File: src/rtl/melody_sequencer.sv
// Plays short ROM-stored melodies on request, driving piezo_ctrl enable and half-period limit.
// Latency: request sampled at edge t -> FETCH after t -> tone and new limit visible after t+1.
// Backpressure: none; requests below or equal to the playing song's id are dropped, i_stop always wins.
module melody_sequencer #(
  parameter int unsigned CLK_HZ   = 50_000_000,
  parameter int unsigned TICK_DIV = 5_000_000,
  parameter int unsigned GAP_CYC  = 500_000
) (
  input  logic        clk,
  input  logic        rst,
  input  logic [3:0]  i_req,
  input  logic        i_stop,
  output logic        o_play_en,
  output logic [31:0] o_cnt_limit,
  output logic        o_busy,
  output logic [1:0]  o_song_id,
  output logic        o_done
);

  typedef enum logic [1:0] {S_IDLE, S_FETCH, S_NOTE, S_GAP} state_t;

  localparam logic [31:0] L_C4 = 32'(CLK_HZ / (2 * 262) - 1);
  localparam logic [31:0] L_D4 = 32'(CLK_HZ / (2 * 294) - 1);
  localparam logic [31:0] L_E4 = 32'(CLK_HZ / (2 * 330) - 1);
  localparam logic [31:0] L_F4 = 32'(CLK_HZ / (2 * 349) - 1);
  localparam logic [31:0] L_G4 = 32'(CLK_HZ / (2 * 392) - 1);
  localparam logic [31:0] L_A4 = 32'(CLK_HZ / (2 * 440) - 1);
  localparam logic [31:0] L_B4 = 32'(CLK_HZ / (2 * 494) - 1);
  localparam logic [31:0] L_C5 = 32'(CLK_HZ / (2 * 523) - 1);
  localparam logic [31:0] L_D5 = 32'(CLK_HZ / (2 * 587) - 1);
  localparam logic [31:0] L_E5 = 32'(CLK_HZ / (2 * 659) - 1);
  localparam logic [31:0] L_G5 = 32'(CLK_HZ / (2 * 784) - 1);
  localparam logic [31:0] L_A5 = 32'(CLK_HZ / (2 * 880) - 1);
  localparam logic [31:0] L_B5 = 32'(CLK_HZ / (2 * 988) - 1);

  // Melody ROM: {note, dur}; anything not listed reads as END.
  function automatic logic [7:0] rom_entry(input logic [1:0] song, input logic [3:0] idx);
    logic [7:0] e;
    e = 8'hF0;
    case ({song, idx})
      6'h00: e = 8'h12;  6'h01: e = 8'h32;  6'h02: e = 8'h52;  6'h03: e = 8'h84;
      6'h10: e = 8'h61;  6'h11: e = 8'h01;  6'h12: e = 8'h61;
      6'h20: e = 8'h31;  6'h21: e = 8'h51;  6'h22: e = 8'h83;
      6'h30: e = 8'h52;  6'h31: e = 8'h32;  6'h32: e = 8'h16;
      default: e = 8'hF0;
    endcase
    return e;
  endfunction

  function automatic logic [31:0] note_limit(input logic [3:0] n);
    logic [31:0] l;
    l = 32'd0;
    case (n)
      4'd1: l = L_C4;   4'd2: l = L_D4;   4'd3: l = L_E4;   4'd4: l = L_F4;
      4'd5: l = L_G4;   4'd6: l = L_A4;   4'd7: l = L_B4;   4'd8: l = L_C5;
      4'd9: l = L_D5;   4'd10: l = L_E5;  4'd11: l = L_G5;  4'd12: l = L_A5;
      4'd13: l = L_B5;
      default: l = 32'd0;
    endcase
    return l;
  endfunction

  state_t      state_q, state_d;
  logic [4:0]  idx_q, idx_d;     // bit 4 set means the index ran past 15
  logic [31:0] timer_q, timer_d;
  logic [1:0]  song_q, song_d;
  logic        play_q, play_d;
  logic [31:0] limit_q, limit_d;
  logic        busy_q, busy_d;
  logic        done_q, done_d;

  logic [7:0]  rom_dat;
  logic [3:0]  note, dur, dur_eff;
  logic        is_tone, is_end;
  logic [1:0]  req_id;
  logic        req_accept;

  assign rom_dat = rom_entry(song_q, idx_q[3:0]);
  assign note    = rom_dat[7:4];
  assign dur     = rom_dat[3:0];
  assign dur_eff = (dur == 4'd0) ? 4'd1 : dur;
  assign is_end  = idx_q[4] || (note == 4'd15);
  assign is_tone = (note != 4'd0) && (note != 4'd14);

  // Fixed-priority pick of the requester; bit 3 wins.
  always_comb begin
    req_id = 2'd0;
    if (i_req[3])      req_id = 2'd3;
    else if (i_req[2]) req_id = 2'd2;
    else if (i_req[1]) req_id = 2'd1;
    else               req_id = 2'd0;
  end

  // A request starts a song when idle or when it outranks the one playing.
  assign req_accept = (|i_req) && ((state_q == S_IDLE) || (req_id > song_q));

  // State register and all registered outputs.
  always_ff @(posedge clk or posedge rst) begin
    if (rst) begin
      state_q <= S_IDLE;
      idx_q   <= 5'd0;
      timer_q <= 32'd0;
      song_q  <= 2'd0;
      play_q  <= 1'b0;
      limit_q <= 32'd0;
      busy_q  <= 1'b0;
      done_q  <= 1'b0;
    end else begin
      state_q <= state_d;
      idx_q   <= idx_d;
      timer_q <= timer_d;
      song_q  <= song_d;
      play_q  <= play_d;
      limit_q <= limit_d;
      busy_q  <= busy_d;
      done_q  <= done_d;
    end
  end

  // Next-state and output logic: stop beats requests, requests beat sequencing.
  always_comb begin
    state_d = state_q;
    idx_d   = idx_q;
    timer_d = timer_q;
    song_d  = song_q;
    play_d  = play_q;
    limit_d = limit_q;
    busy_d  = busy_q;
    done_d  = 1'b0;
    if (i_stop) begin
      state_d = S_IDLE;
      idx_d   = 5'd0;
      timer_d = 32'd0;
      play_d  = 1'b0;
      busy_d  = 1'b0;
    end else if (req_accept) begin
      state_d = S_FETCH;
      song_d  = req_id;
      idx_d   = 5'd0;
      timer_d = 32'd0;
      play_d  = 1'b0;
      busy_d  = 1'b1;
    end else begin
      case (state_q)
        S_IDLE: begin
          play_d = 1'b0;
          busy_d = 1'b0;
        end
        S_FETCH: begin
          if (is_end) begin
            state_d = S_IDLE;
            idx_d   = 5'd0;
            play_d  = 1'b0;
            busy_d  = 1'b0;
            done_d  = 1'b1;
          end else begin
            state_d = S_NOTE;
            timer_d = 32'(dur_eff) * TICK_DIV;
            play_d  = is_tone;
            if (is_tone) limit_d = note_limit(note);
          end
        end
        S_NOTE: begin
          // Enable drops in the exit cycle so piezo_ctrl sees a clean restart.
          if (timer_q <= 32'd1) begin
            play_d = 1'b0;
            if (GAP_CYC == 0) begin
              state_d = S_FETCH;
              idx_d   = idx_q + 5'd1;
              timer_d = 32'd0;
            end else begin
              state_d = S_GAP;
              timer_d = 32'(GAP_CYC);
            end
          end else begin
            timer_d = timer_q - 32'd1;
          end
        end
        S_GAP: begin
          play_d = 1'b0;
          if (timer_q <= 32'd1) begin
            state_d = S_FETCH;
            idx_d   = idx_q + 5'd1;
            timer_d = 32'd0;
          end else begin
            timer_d = timer_q - 32'd1;
          end
        end
        default: state_d = S_IDLE;
      endcase
    end
  end

  assign o_play_en   = play_q;
  assign o_cnt_limit = limit_q;
  assign o_busy      = busy_q;
  assign o_song_id   = song_q;
  assign o_done      = done_q;

endmodule

File: config.mk
export PLATFORM = ihp-sg13g2
export DESIGN_NAME = melody_sequencer
export DESIGN_NICKNAME = d
export VERILOG_FILES = /design/src/rtl/melody_sequencer.sv
export SDC_FILE = /design/constraint.sdc
export NUM_CORES = 1
export LEC_CHECK = 0
export BUFFER_PORTS_ARGS = -buffer_cell sg13g2_buf_2
export CORE_ASPECT_RATIO = 0.5
export CORE_MARGIN = 25
export CORE_UTILIZATION = 49
export CTS_BUF_LIST = sg13g2_buf_2 sg13g2_buf_4 sg13g2_buf_8
export DETAILED_ROUTE_END_ITERATION = 12
export PLACE_DENSITY = 0.77
export SYNTH_ARGS = -nofsm -noshare
export SYNTH_HDL_FRONTEND = slang
export SYNTH_SLANG_ARGS = --single-unit
File: constraint.sdc
create_clock -name clk -period 3.1 [get_ports clk]
set_input_delay 0.155 -clock clk [delete_from_list [all_inputs] [get_ports clk]]
set_output_delay 0.155 -clock clk [all_outputs]
set_load 0.005 [all_outputs]
==> impl_metrics.csv, run 1 <==
group,metric,value,unit
setup_path,r2r_end,"o_cnt_limit[1]",
grt,grt_pass1_vias,3519,
floorplanning,initial_utilization,51.3,%
outcome,status,"finished with violations",
grt,grt_antenna_before_repair,0,
power_and_ir_drop,p_seq_share,44.6,%
place,place_area,6830,µm²
grt,overflow,0,
setup_path,worstPathRequired,3210,ps
place,place_congestion,0.497,
floorplanning,die_x,215,µm
timing,tns,0,ps
setup_path,path_max_fanout,8,
drt,via_per_inst,6.85,
logic_synthesis,synth_cell_type_count,33,
logic_synthesis,ys_seq_area_share,41.6,%
layout,drive_gt1_share,10.4,%
timing,setup-violations-final,0,
timing,drv_fanout,1,
worst_hold_path,min_to,"o_song_id[0]",
clock_tree,clk_path_buf_depth,2,
power_and_ir_drop,clockPowerShare,22.2,%
clock_tree,cts.sinks,57,
clock_tree,cts_tree,"built",
clock_tree,ctsHoldBuffers,0,
grt,grt_pass1_wl,22.2,mm
timing,rsz0062_at_grt,"false",
drt,drt_wl_total,13.7,mm
clock_tree,h-tree-depth,4,
drt,firstDrtPassIters,4,
flow_run,drv_cap,0,
timing,final_hold_viol_count,0,
power_and_ir_drop,p_sw_share,31.4,%
worst_hold_path,whs_path_depth,3,
timing,maxSlewViolCount,0,
logic_synthesis,yosysMostFrequentCell,"dfrbpq_1",
timing,fin_ws,1170,ps
layout,areaGrowthSynthToFinish,8.39,%
layout,final_cell_area,7270,µm²
timing,worstMarginPinSlew,412,ps
clock_tree,clk_pin_slew,30,ps
timing,relSlewSlack,83.6,%
timing,min_period,1930,ps
clock_tree,numCtsBuffers,17,
setup_path,crit_path_end_kind,"flop",
floorplanning,io_pins,44,
setup_path,crit_arrival,2040,ps
clock_tree,cts_root_buf,"buf_8",
floorplanning,die_h,133,µm
grt,grt_max_degree,17,
layout,diodes,0,
logic_synthesis,ys_seq_elements,57,
logic_synthesis,synth_area_leaders,"dfrbpq_1, o21ai_1, a21oi_1, a21o_1, buf_1",
power_and_ir_drop,pwr-share-comb,33.3,%
worst_hold_path,hold_class,"primary input to flop",
logic_synthesis,syn_area,6710,µm²
logic_synthesis,yosys_warnings,1,
drt,drc,0,
logic_synthesis,syn_avg_cell_area,14.3,µm²
power_and_ir_drop,fin_total_pwr,2.83,mW
outcome,violations,"max-fanout violations",
place,port_buffers,28,
logic_synthesis,synth_cells,470,
drt,num_vias,3544,
layout,final_nets,519,
clock_tree,cts_resized,0,
timing,finClkSkew,5.16,ps
setup_path,rr_worst_depth,9,
floorplanning,core_area,13100,µm²
drt,ant_nets,0,
logic_synthesis,synth_top_area_cell,"dfrbpq_1",
power_and_ir_drop,p_int,1.94,mW
setup_path,crit_path_start_kind,"flop",
floorplanning,num_rows,21,
drt,drt_iter0_drc,253,
setup_path,reg2reg_setup_slack,1170,ps
clock_tree,postCtsSetupBuffers,0,
power_and_ir_drop,irDropWorstVdd,5.75,mV
logic_synthesis,synth_commonest_cells,"dfrbpq_1, o21ai_1, a21oi_1, buf_1, nor2_1",
power_and_ir_drop,p_leak,398,nW
setup_path,criticalPathCategory,"flop to flop",
timing,whs,176,ps
floorplanning,dieArea,28600,µm²
power_and_ir_drop,powerDensity,389,nW/µm²
setup_path,reg2reg_from,"o_song_id[1]",
timing,fin_crit_sh,62.3,%
grt,grt_usage,6.59,%
timing,max_freq,0.518,GHz
floorplanning,well_tap_count,0,
logic_synthesis,synth_ff_type,"dfrbpq_1",
worst_hold_path,hp-start,"i_req[3]",
layout,n_fill_cell,732,
clock_tree,insertion_delay,220,ps
drt,drt-wirelength-per-cell,26.5,µm
place,place_ws,1170,ps
setup_path,cp-startpoint,"o_song_id[1]",
place,dp_hpwl,10.6,mm
logic_synthesis,netlist.area_leader.share,41.6,%
power_and_ir_drop,p_sw,0.887,mW
[sequential cells by signal, summed over array words and instances, names as in the netlist]
register and cells:
o_done 1, timer_q 32, o_play_en 1, o_song_id 2, o_busy 1, idx_q 5
o_cnt_limit 13, state_q 2
[power groups by stage]
stage	combinational [mW]	sequential, mW	clock [mW]
6_report	0.940	1.26	0.626
5_1_grt	1.04	1.27	0.671
4_1_cts	0.928	1.26	0.637
3_5_place_dp	0.921	1.27	0
3_3_place_gp	0.913	1.26	0
2_1_floorplan	0.732	1.25	0
[per-stage QoR]
stage	util [%]	cells
floorplan	-	484
global placement	52.3	493
detailed placement	52.3	493
CTS	55.6	517
global route	55.6	517
finish	55.6	517
[how the worst max path moves through the flow]
| stage | to | slack [ps] | depth (start not counted) |
|---|---|---|---|
| finish | o_cnt_limit[1] | 1170 | 9 |
| detailed placement | o_cnt_limit[1] | 1170 | 9 |
| global placement | o_cnt_limit[1] | 1270 | 9 |
| floorplan | timer_q[27] | 1650 | 8 |
| CTS | o_cnt_limit[1] | 1170 | 9 |
| global route | o_cnt_limit[1] | 950 | 9 |
[area by class of cell]
class,count,area (µm²),share of cell area (%)
clock inverter,7,38.1,0.524
sequential,57,2790,38.4
multi-input combinational,329,3270,44.9
inverter,30,163,2.25
clock buffer,17,401,5.52
timing repair buffer,62,501,6.89
tie,15,109,1.50
[layout by cell type, fill, tap and decap left out, types with 10 or more instances in the layout]
master	n
nor4_1	13
inv_1	37
nor3_1	22
a22oi_1	22
a21o_1	22
nor2_1	37
buf_2	28
o21ai_1	51
buf_1	34
nand3_1	15
tielo	15
dfrbpq_1	57
and2_1	10
buf_8	17
nand2_1	35
a21oi_1	37
[kinds of logic after synthesis]
logic type	Yosys count	synth area share [%]
mux	8	2.16
simple gates	182	25.4
xor+xnor	1	0.216
compound gates	138	20.9
other cells	1	0.108
flops	57	41.6
buf+inv	83	9.58
[routing by layer]
metal   GRT usage (%)  wire length [µm]  vias to the layer above
Metal4         0.0308               736                        4
Metal2           15.8              6660                     1614
Metal5              0                18                        -
Metal1              -                 -                     1761
Metal3           11.0              6310                      165
[critical path: stages (launching register included)]
cell	delay, ps
dfrbpq_1	190
buf_1	150
nor2_1	110
a22oi_1	240
a21o_1	240
nand3_1	280
buf_1	210
buf_1	170
nor3_1	130
a21o_1	90
Power figures use the tool's default switching activity.
==> run 2: changes to the inputs <==
--- a/config.mk
+++ b/config.mk
@@ -5,13 +5,14 @@
 export SDC_FILE = /design/constraint.sdc
 export NUM_CORES = 1
 export LEC_CHECK = 0
+export ABC_AREA = 1
 export BUFFER_PORTS_ARGS = -buffer_cell sg13g2_buf_2
 export CORE_ASPECT_RATIO = 0.5
 export CORE_MARGIN = 25
 export CORE_UTILIZATION = 49
 export CTS_BUF_LIST = sg13g2_buf_2 sg13g2_buf_4 sg13g2_buf_8
 export DETAILED_ROUTE_END_ITERATION = 12
-export PLACE_DENSITY = 0.77
+export PLACE_DENSITY = 0.8
 export SYNTH_ARGS = -nofsm -noshare
 export SYNTH_HDL_FRONTEND = slang
 export SYNTH_SLANG_ARGS = --single-unit
==> constraint.sdc (replaced) <==
create_clock -name clk -period 1.6 [get_ports clk]
set_input_delay 0.08 -clock clk [delete_from_list [all_inputs] [get_ports clk]]
set_output_delay 0.08 -clock clk [all_outputs]
set_load 0.005 [all_outputs]
==> impl_metrics.csv, run 2 <==
group,metric,value,unit
setup_path,crit_arrival,1550,ps
place,place_congestion,0.531,
worst_hold_path,whs_path_depth,4,
setup_path,crit_top_cell,"nand2_2",
layout,areaGrowthSynthToFinish,10.7,%
floorplanning,die_h,132,µm
drt,drt_wl_total,12.4,mm
layout,final_nets,574,
logic_synthesis,synth_top_area_cell,"dfrbpq_1",
timing,maxSlewViolCount,0,
floorplanning,core_area,12900,µm²
layout,diodes,0,
setup_path,path_max_fanout,7,
clock_tree,h-tree-depth,4,
clock_tree,clk_pin_slew,30,ps
clock_tree,numCtsBuffers,17,
logic_synthesis,synth_commonest_cells,"nand2_1, dfrbpq_1, inv_1",
drt,drc,0,
layout,largest_reg_flops,32,
floorplanning,die_x,213,µm
timing,drv_fanout,1,
power_and_ir_drop,p_leak,396,nW
place,port_buffers,28,
layout,largest-register,"timer_q",
setup_path,cp_top_family,"simple AND/OR/NAND/NOR gates",
timing,finClkSkew,3.52,ps
drt,ant_nets,0,
logic_synthesis,syn_area,6550,µm²
setup_path,crit_path_end_kind,"flop",
setup_path,reg2reg_from,"timer_q[16]",
timing,rsz0062_at_grt,"false",
timing,max_freq,0.690,GHz
grt,overflow,0,
layout,drive_gt1_share,16.4,%
logic_synthesis,syn_avg_cell_area,13.0,µm²
timing,tns,0,ps
timing,fin_crit_sh,90.6,%
logic_synthesis,ys_seq_elements,57,
worst_hold_path,hold_class,"primary input to flop",
timing,setup-violations-final,0,
logic_synthesis,synth_area_leaders,"dfrbpq_1, nand2_1, o21ai_1, nor2_1, inv_1",
grt,grt_usage,6.09,%
setup_path,rr_worst_depth,11,
outcome,violations,"max-fanout violations",
setup_path,crit_path_start_kind,"flop",
floorplanning,initial_utilization,50.7,%
power_and_ir_drop,fin_total_pwr,5.08,mW
floorplanning,io_pins,44,
setup_path,worstPathRequired,1700,ps
flow_run,drv_cap,0,
setup_path,cp.depth,11,
grt,grt_pass1_vias,3336,
grt,grt_max_degree,17,
setup_path,cpMaxStageDelayCell,"dfrbpq_1",
floorplanning,num_rows,21,
logic_synthesis,synth_ff_type,"dfrbpq_1",
drt,via_per_inst,5.79,
timing,relSlewSlack,88.0,%
clock_tree,insertion_delay,220,ps
clock_tree,cts_tree,"built",
grt,grt_antenna_before_repair,0,
layout,final_cell_mix,"nand2_1, inv_1, dfrbpq_1",
drt,num_vias,3312,
drt,drt-wirelength-per-cell,21.7,µm
clock_tree,cts_root_buf,"buf_8",
logic_synthesis,yosysMostFrequentCell,"nand2_1",
floorplanning,well_tap_count,0,
setup_path,critPathBufInv,0,
power_and_ir_drop,irDropWorstVdd,22.0,mV
floorplanning,dieArea,28100,µm²
power_and_ir_drop,powerDensity,700,nW/µm²
setup_path,slowest_delay,210,ps
outcome,status,"finished with violations",
setup_path,cp-startpoint,"timer_q[16]",
drt,firstDrtPassIters,4,
drt,drt_iter0_drc,225,
timing,min_period,1450,ps
clock_tree,clk_path_buf_depth,2,
timing,final_hold_viol_count,0,
setup_path,path_cells,"nor2_2 > nand2_1 > nor2b_1 > nand2_2 > nor2b_2 > nand2_2 > nand2_2 > nand3_1 > nand2_2 > nand2_1 > nand2_1",
timing,worstMarginPinSlew,302,ps
clock_tree,cts.sinks,57,
worst_hold_path,hp-start,"i_stop",
layout,final_common_cell,"nand2_1",
grt,grt_pass1_wl,20.3,mm
place,dp_hpwl,9.80,mm
logic_synthesis,synth_cells,505,
logic_synthesis,ys_seq_area_share,42.7,%
logic_synthesis,synth_cell_type_count,29,
layout,n_fill_cell,716,
setup_path,criticalPathCategory,"flop to flop",
logic_synthesis,yosys_warnings,1,
logic_synthesis,netlist.area_leader.share,42.7,%
## run 2: changes by cell type after synthesis, sizes merged, moves of 10 or more
| cell | delta |
|---|---|
| a21oi | -17 |
| nor2 | +13 |
| nand2 | +149 |
| inv | +23 |
| nor3 | -14 |
| o21ai | -11 |
| buf | -23 |
| a21o | -19 |
| and2 | -10 |
| nor4 | -17 |
| a22oi | -18 |
## run 2: power by group
group          internal (mW)  switching (mW)
clock network          0.783           0.426
registers               2.26           0.111
logic                  0.569           0.923
## run 2: cell families after synthesis
logic type | after synthesis | share of synthesized area [%]
simple gates | 288 | 35.8
buf+inv | 83 | 9.73
compound gates | 67 | 9.64
flops | 57 | 42.7
xor+xnor | 8 | 1.77
mux | 1 | 0.277
other cells | 1 | 0.111
## run 2: final timing paths
check	slack, ps	end
worst max-delay path	150	idx_q[2]
worst min-delay path	130	o_done
worst max register to register	150	idx_q[2]
worst min register to register	270	timer_q[31]
max in group asynchronous	940	o_play_en
min in group asynchronous	170	timer_q[2]
## run 2: routing by layer
| metal | global-route usage (%) | wire length (µm) |
|---|---|---|
| Metal2 | 14.9 | 6340 |
| Metal3 | 9.86 | 5560 |
| Metal4 | 0.141 | 466 |
| Metal5 | 0 | 24 |
## run 2: repair_timing
| item | in CTS | in global routing |
|---|---|---|
| hold buffers | 0 | 0 |
| setup buffers | 0 | 4 |
| endpoints found under the hold margin | 0 | 0 |
| gates resized for setup | 0 | 8 |
| setup endpoints to repair | 0 | 41 |
## run 2: per-stage QoR
step	area, µm²	utilization (%)	std cells	worst slack (ps)	hold slack (ps)
after CTS	7200	55.7	568	71.2	116
final	7250	56.1	572	150	128
after floorplan	6650	-	519	313	226
after global routing	7250	56.1	572	16.2	136
after global placement	6760	52.3	544	78.2	264
after detailed placement	6760	52.3	544	82.3	262
## run 2: cell type report
cell class / instances / area (µm²) / share of cell area [%]
Clock buffer: 17 / 401 / 5.53
Clock inverter: 7 / 38.1 / 0.526
Inverter: 53 / 298 / 4.11
Multi-Input combinational cell: 364 / 3120 / 43.1
Sequential cell: 57 / 2800 / 38.6
Tie cell: 15 / 109 / 1.50
Timing Repair Buffer: 59 / 486 / 6.71
## run 2: worst register-to-register path: stages, from the launching register on
cell      delay (ps)
dfrbpq_1         210
nor2_2           110
nand2_1           60
nor2b_1          130
nand2_2           80
nor2b_2           80
nand2_2          140
nand2_2          100
nand3_1          200
nand2_2          110
nand2_1           60
nand2_1           40
==> run 3: changes to the inputs <==
--- a/config.mk
+++ b/config.mk
@@ -5,14 +5,13 @@
 export SDC_FILE = /design/constraint.sdc
 export NUM_CORES = 1
 export LEC_CHECK = 0
-export ABC_AREA = 1
 export BUFFER_PORTS_ARGS = -buffer_cell sg13g2_buf_2
 export CORE_ASPECT_RATIO = 0.5
 export CORE_MARGIN = 25
 export CORE_UTILIZATION = 49
 export CTS_BUF_LIST = sg13g2_buf_2 sg13g2_buf_4 sg13g2_buf_8
 export DETAILED_ROUTE_END_ITERATION = 12
-export PLACE_DENSITY = 0.8
+export PLACE_DENSITY = 0.79
 export SYNTH_ARGS = -nofsm -noshare
 export SYNTH_HDL_FRONTEND = slang
 export SYNTH_SLANG_ARGS = --single-unit
==> impl_metrics.csv, run 3 (synthesized netlist as in run 1, its figures left out) <==
group,metric,value,unit
place,dpl.cell_count,523,
timing,finClkSkew,3.54,ps
layout,multi_input_area,3320,µm²
drt,drt_wl_total,14.8,mm
setup_path,worstPathRequired,1710,ps
grt,grt_max_degree,17,
layout,final_common_cell,"dfrbpq_1",
setup_path,crit_arrival,1670,ps
layout,drive_gt1_share,14.0,%
timing,setup-violations-final,0,
outcome,status,"finished with violations",
power_and_ir_drop,p_leak,383,nW
power_and_ir_drop,irDropWorstVdd,13.5,mV
clock_tree,h-tree-depth,4,
setup_path,reg2reg_setup_slack,30,ps
timing,min_period,1570,ps
clock_tree,cts_tree,"built",
drt,num_vias,3757,
grt,grt_antenna_before_repair,0,
setup_path,crit_path_end_kind,"flop",
setup_path,rr_worst_depth,8,
clock_tree,clk_pin_slew,30,ps
place,place_congestion,0.523,
place,port_buffers,28,
floorplanning,initial_utilization,51.3,%
drt,drt_iter0_drc,291,
outcome,violations,"max-fanout violations",
worst_hold_path,hp-start,"i_req[3]",
drt,drt-wirelength-per-cell,26.8,µm
place,dp_hpwl,11.3,mm
layout,largest_reg_flops,32,
timing,fin_crit_sh,97.8,%
timing,relSlewSlack,88.0,%
worst_hold_path,whs_path_depth,3,
floorplanning,dieArea,28600,µm²
timing,final_hold_viol_count,0,
power_and_ir_drop,powerDensity,755,nW/µm²
flow_run,drv_cap,0,
clock_tree,insertion_delay,230,ps
floorplanning,well_tap_count,0,
floorplanning,num_rows,21,
layout,final_nets,553,
floorplanning,io_pins,44,
grt,grt_pass1_vias,3636,
drt,firstDrtPassIters,4,
place,place_area,7070,µm²
setup_path,r2r_end,"o_cnt_limit[6]",
drt,drc,0,
clock_tree,cts_root_buf,"buf_8",
floorplanning,die_x,215,µm
layout,largest-register,"timer_q",
clock_tree,clk_path_buf_depth,2,
worst_hold_path,hold_class,"primary input to flop",
grt,overflow,0,
grt,grt_pass1_wl,22.8,mm
layout,finalNonFillerCells,551,
drt,ant_nets,0,
timing,max_freq,0.639,GHz
clock_tree,cts.sinks,57,
layout,register_area,2790,µm²
floorplanning,die_h,133,µm
layout,final_cell_area,7610,µm²
layout,final_cell_mix,"dfrbpq_1, buf_1, o21ai_1",
layout,areaGrowthSynthToFinish,13.4,%
setup_path,crit_path_start_kind,"flop",
floorplanning,core_area,13100,µm²
grt,grt_usage,6.87,%
clock_tree,ctsHoldBuffers,0,
timing,rsz0062_at_grt,"true",
timing,worstMarginPinSlew,300,ps
timing,drv_fanout,1,
setup_path,path_max_fanout,8,
layout,n_fill_cell,704,
timing,maxSlewViolCount,0,
drt,via_per_inst,6.82,
worst_hold_path,min_to,"o_song_id[0]",
setup_path,criticalPathCategory,"flop to flop",
setup_path,reg2reg_from,"state_q[0]",
layout,diodes,0,
clock_tree,numCtsBuffers,17,
[run 3: cell types whose count changed in the layout (fill, tap and decap cells not counted), moves of 17 or more]
cell / previous run / this run
nand2_1: 166 / 35
buf_1: 27 / 55
inv_1: 57 / 35
a21o_1: 3 / 21
a22oi_1: 4 / 22
nand2_2: 19 / 1
a21oi_1: 19 / 36
[run 3: power by group]
part	internal (mW)	switching, mW	total (mW)
clock	0.783	0.438	1.22
sequential	2.31	0.130	2.44
combinational	0.824	1.26	2.08
total	3.91	1.83	5.74
[run 3: metal layers]
| metal | track usage, % | up-vias | wire [µm] |
|---|---|---|---|
| Metal1 | - | 1829 | - |
| Metal2 | 16.1 | 1773 | 7160 |
| Metal3 | 11.7 | 149 | 6780 |
| Metal4 | 0.0770 | 6 | 794 |
| Metal5 | 0 | - | 29 |
[run 3: through the flow]
step	setup slack [ps]	utilization (%)	TNS (ps)	hold slack, ps	total power [mW]
CTS	19.1	57.5	0	79.1	5.64
finish	34.7	58.2	0	97.0	5.74
global placement	40.8	54.1	0	266	4.37
global route	-64.5	58.2	-220	84.9	6.05
detailed placement	-6.81	54.1	-7.71	271	4.41
floorplan	148	-	0	223	3.84
[run 3: layout make-up]
class	count	share of cell area (%)
flip-flops and latches	57	36.7
inverters	30	2.19
multi-input cells	329	43.6
clock buffers	17	5.27
tie cells	15	1.43
repair buffers	96	10.3
clock inverters	7	0.501
[run 3: worst max path at each step]
stage	start	endpoint	slack (ps)	cells past startpoint
final	state_q[0]	o_cnt_limit[6]	30	8
after global placement	timer_q[2]	timer_q[8]	40	7
after global routing	state_q[0]	o_cnt_limit[6]	-60	8
after floorplan	timer_q[24]	timer_q[27]	150	8
after detailed placement	timer_q[2]	timer_q[15]	-7	7
after CTS	timer_q[2]	timer_q[26]	20	7
[run 3: worst max-delay path, cell delays in order, from the launching register on]
cell and delay, ps:
dfrbpq_1 200, inv_1 110, a221oi_1 300, a21o_2 210, nand3_1 130, buf_2 160
buf_2 130, nor3_1 120, a21o_1 90
[run 3: repair_timing]
action                     4_1_cts  5_1_grt
gates cloned                     0        0
pin swaps                        1        3
setup buffers                    1        3
resized for setup                0       13
setup endpoints to repair        3       32
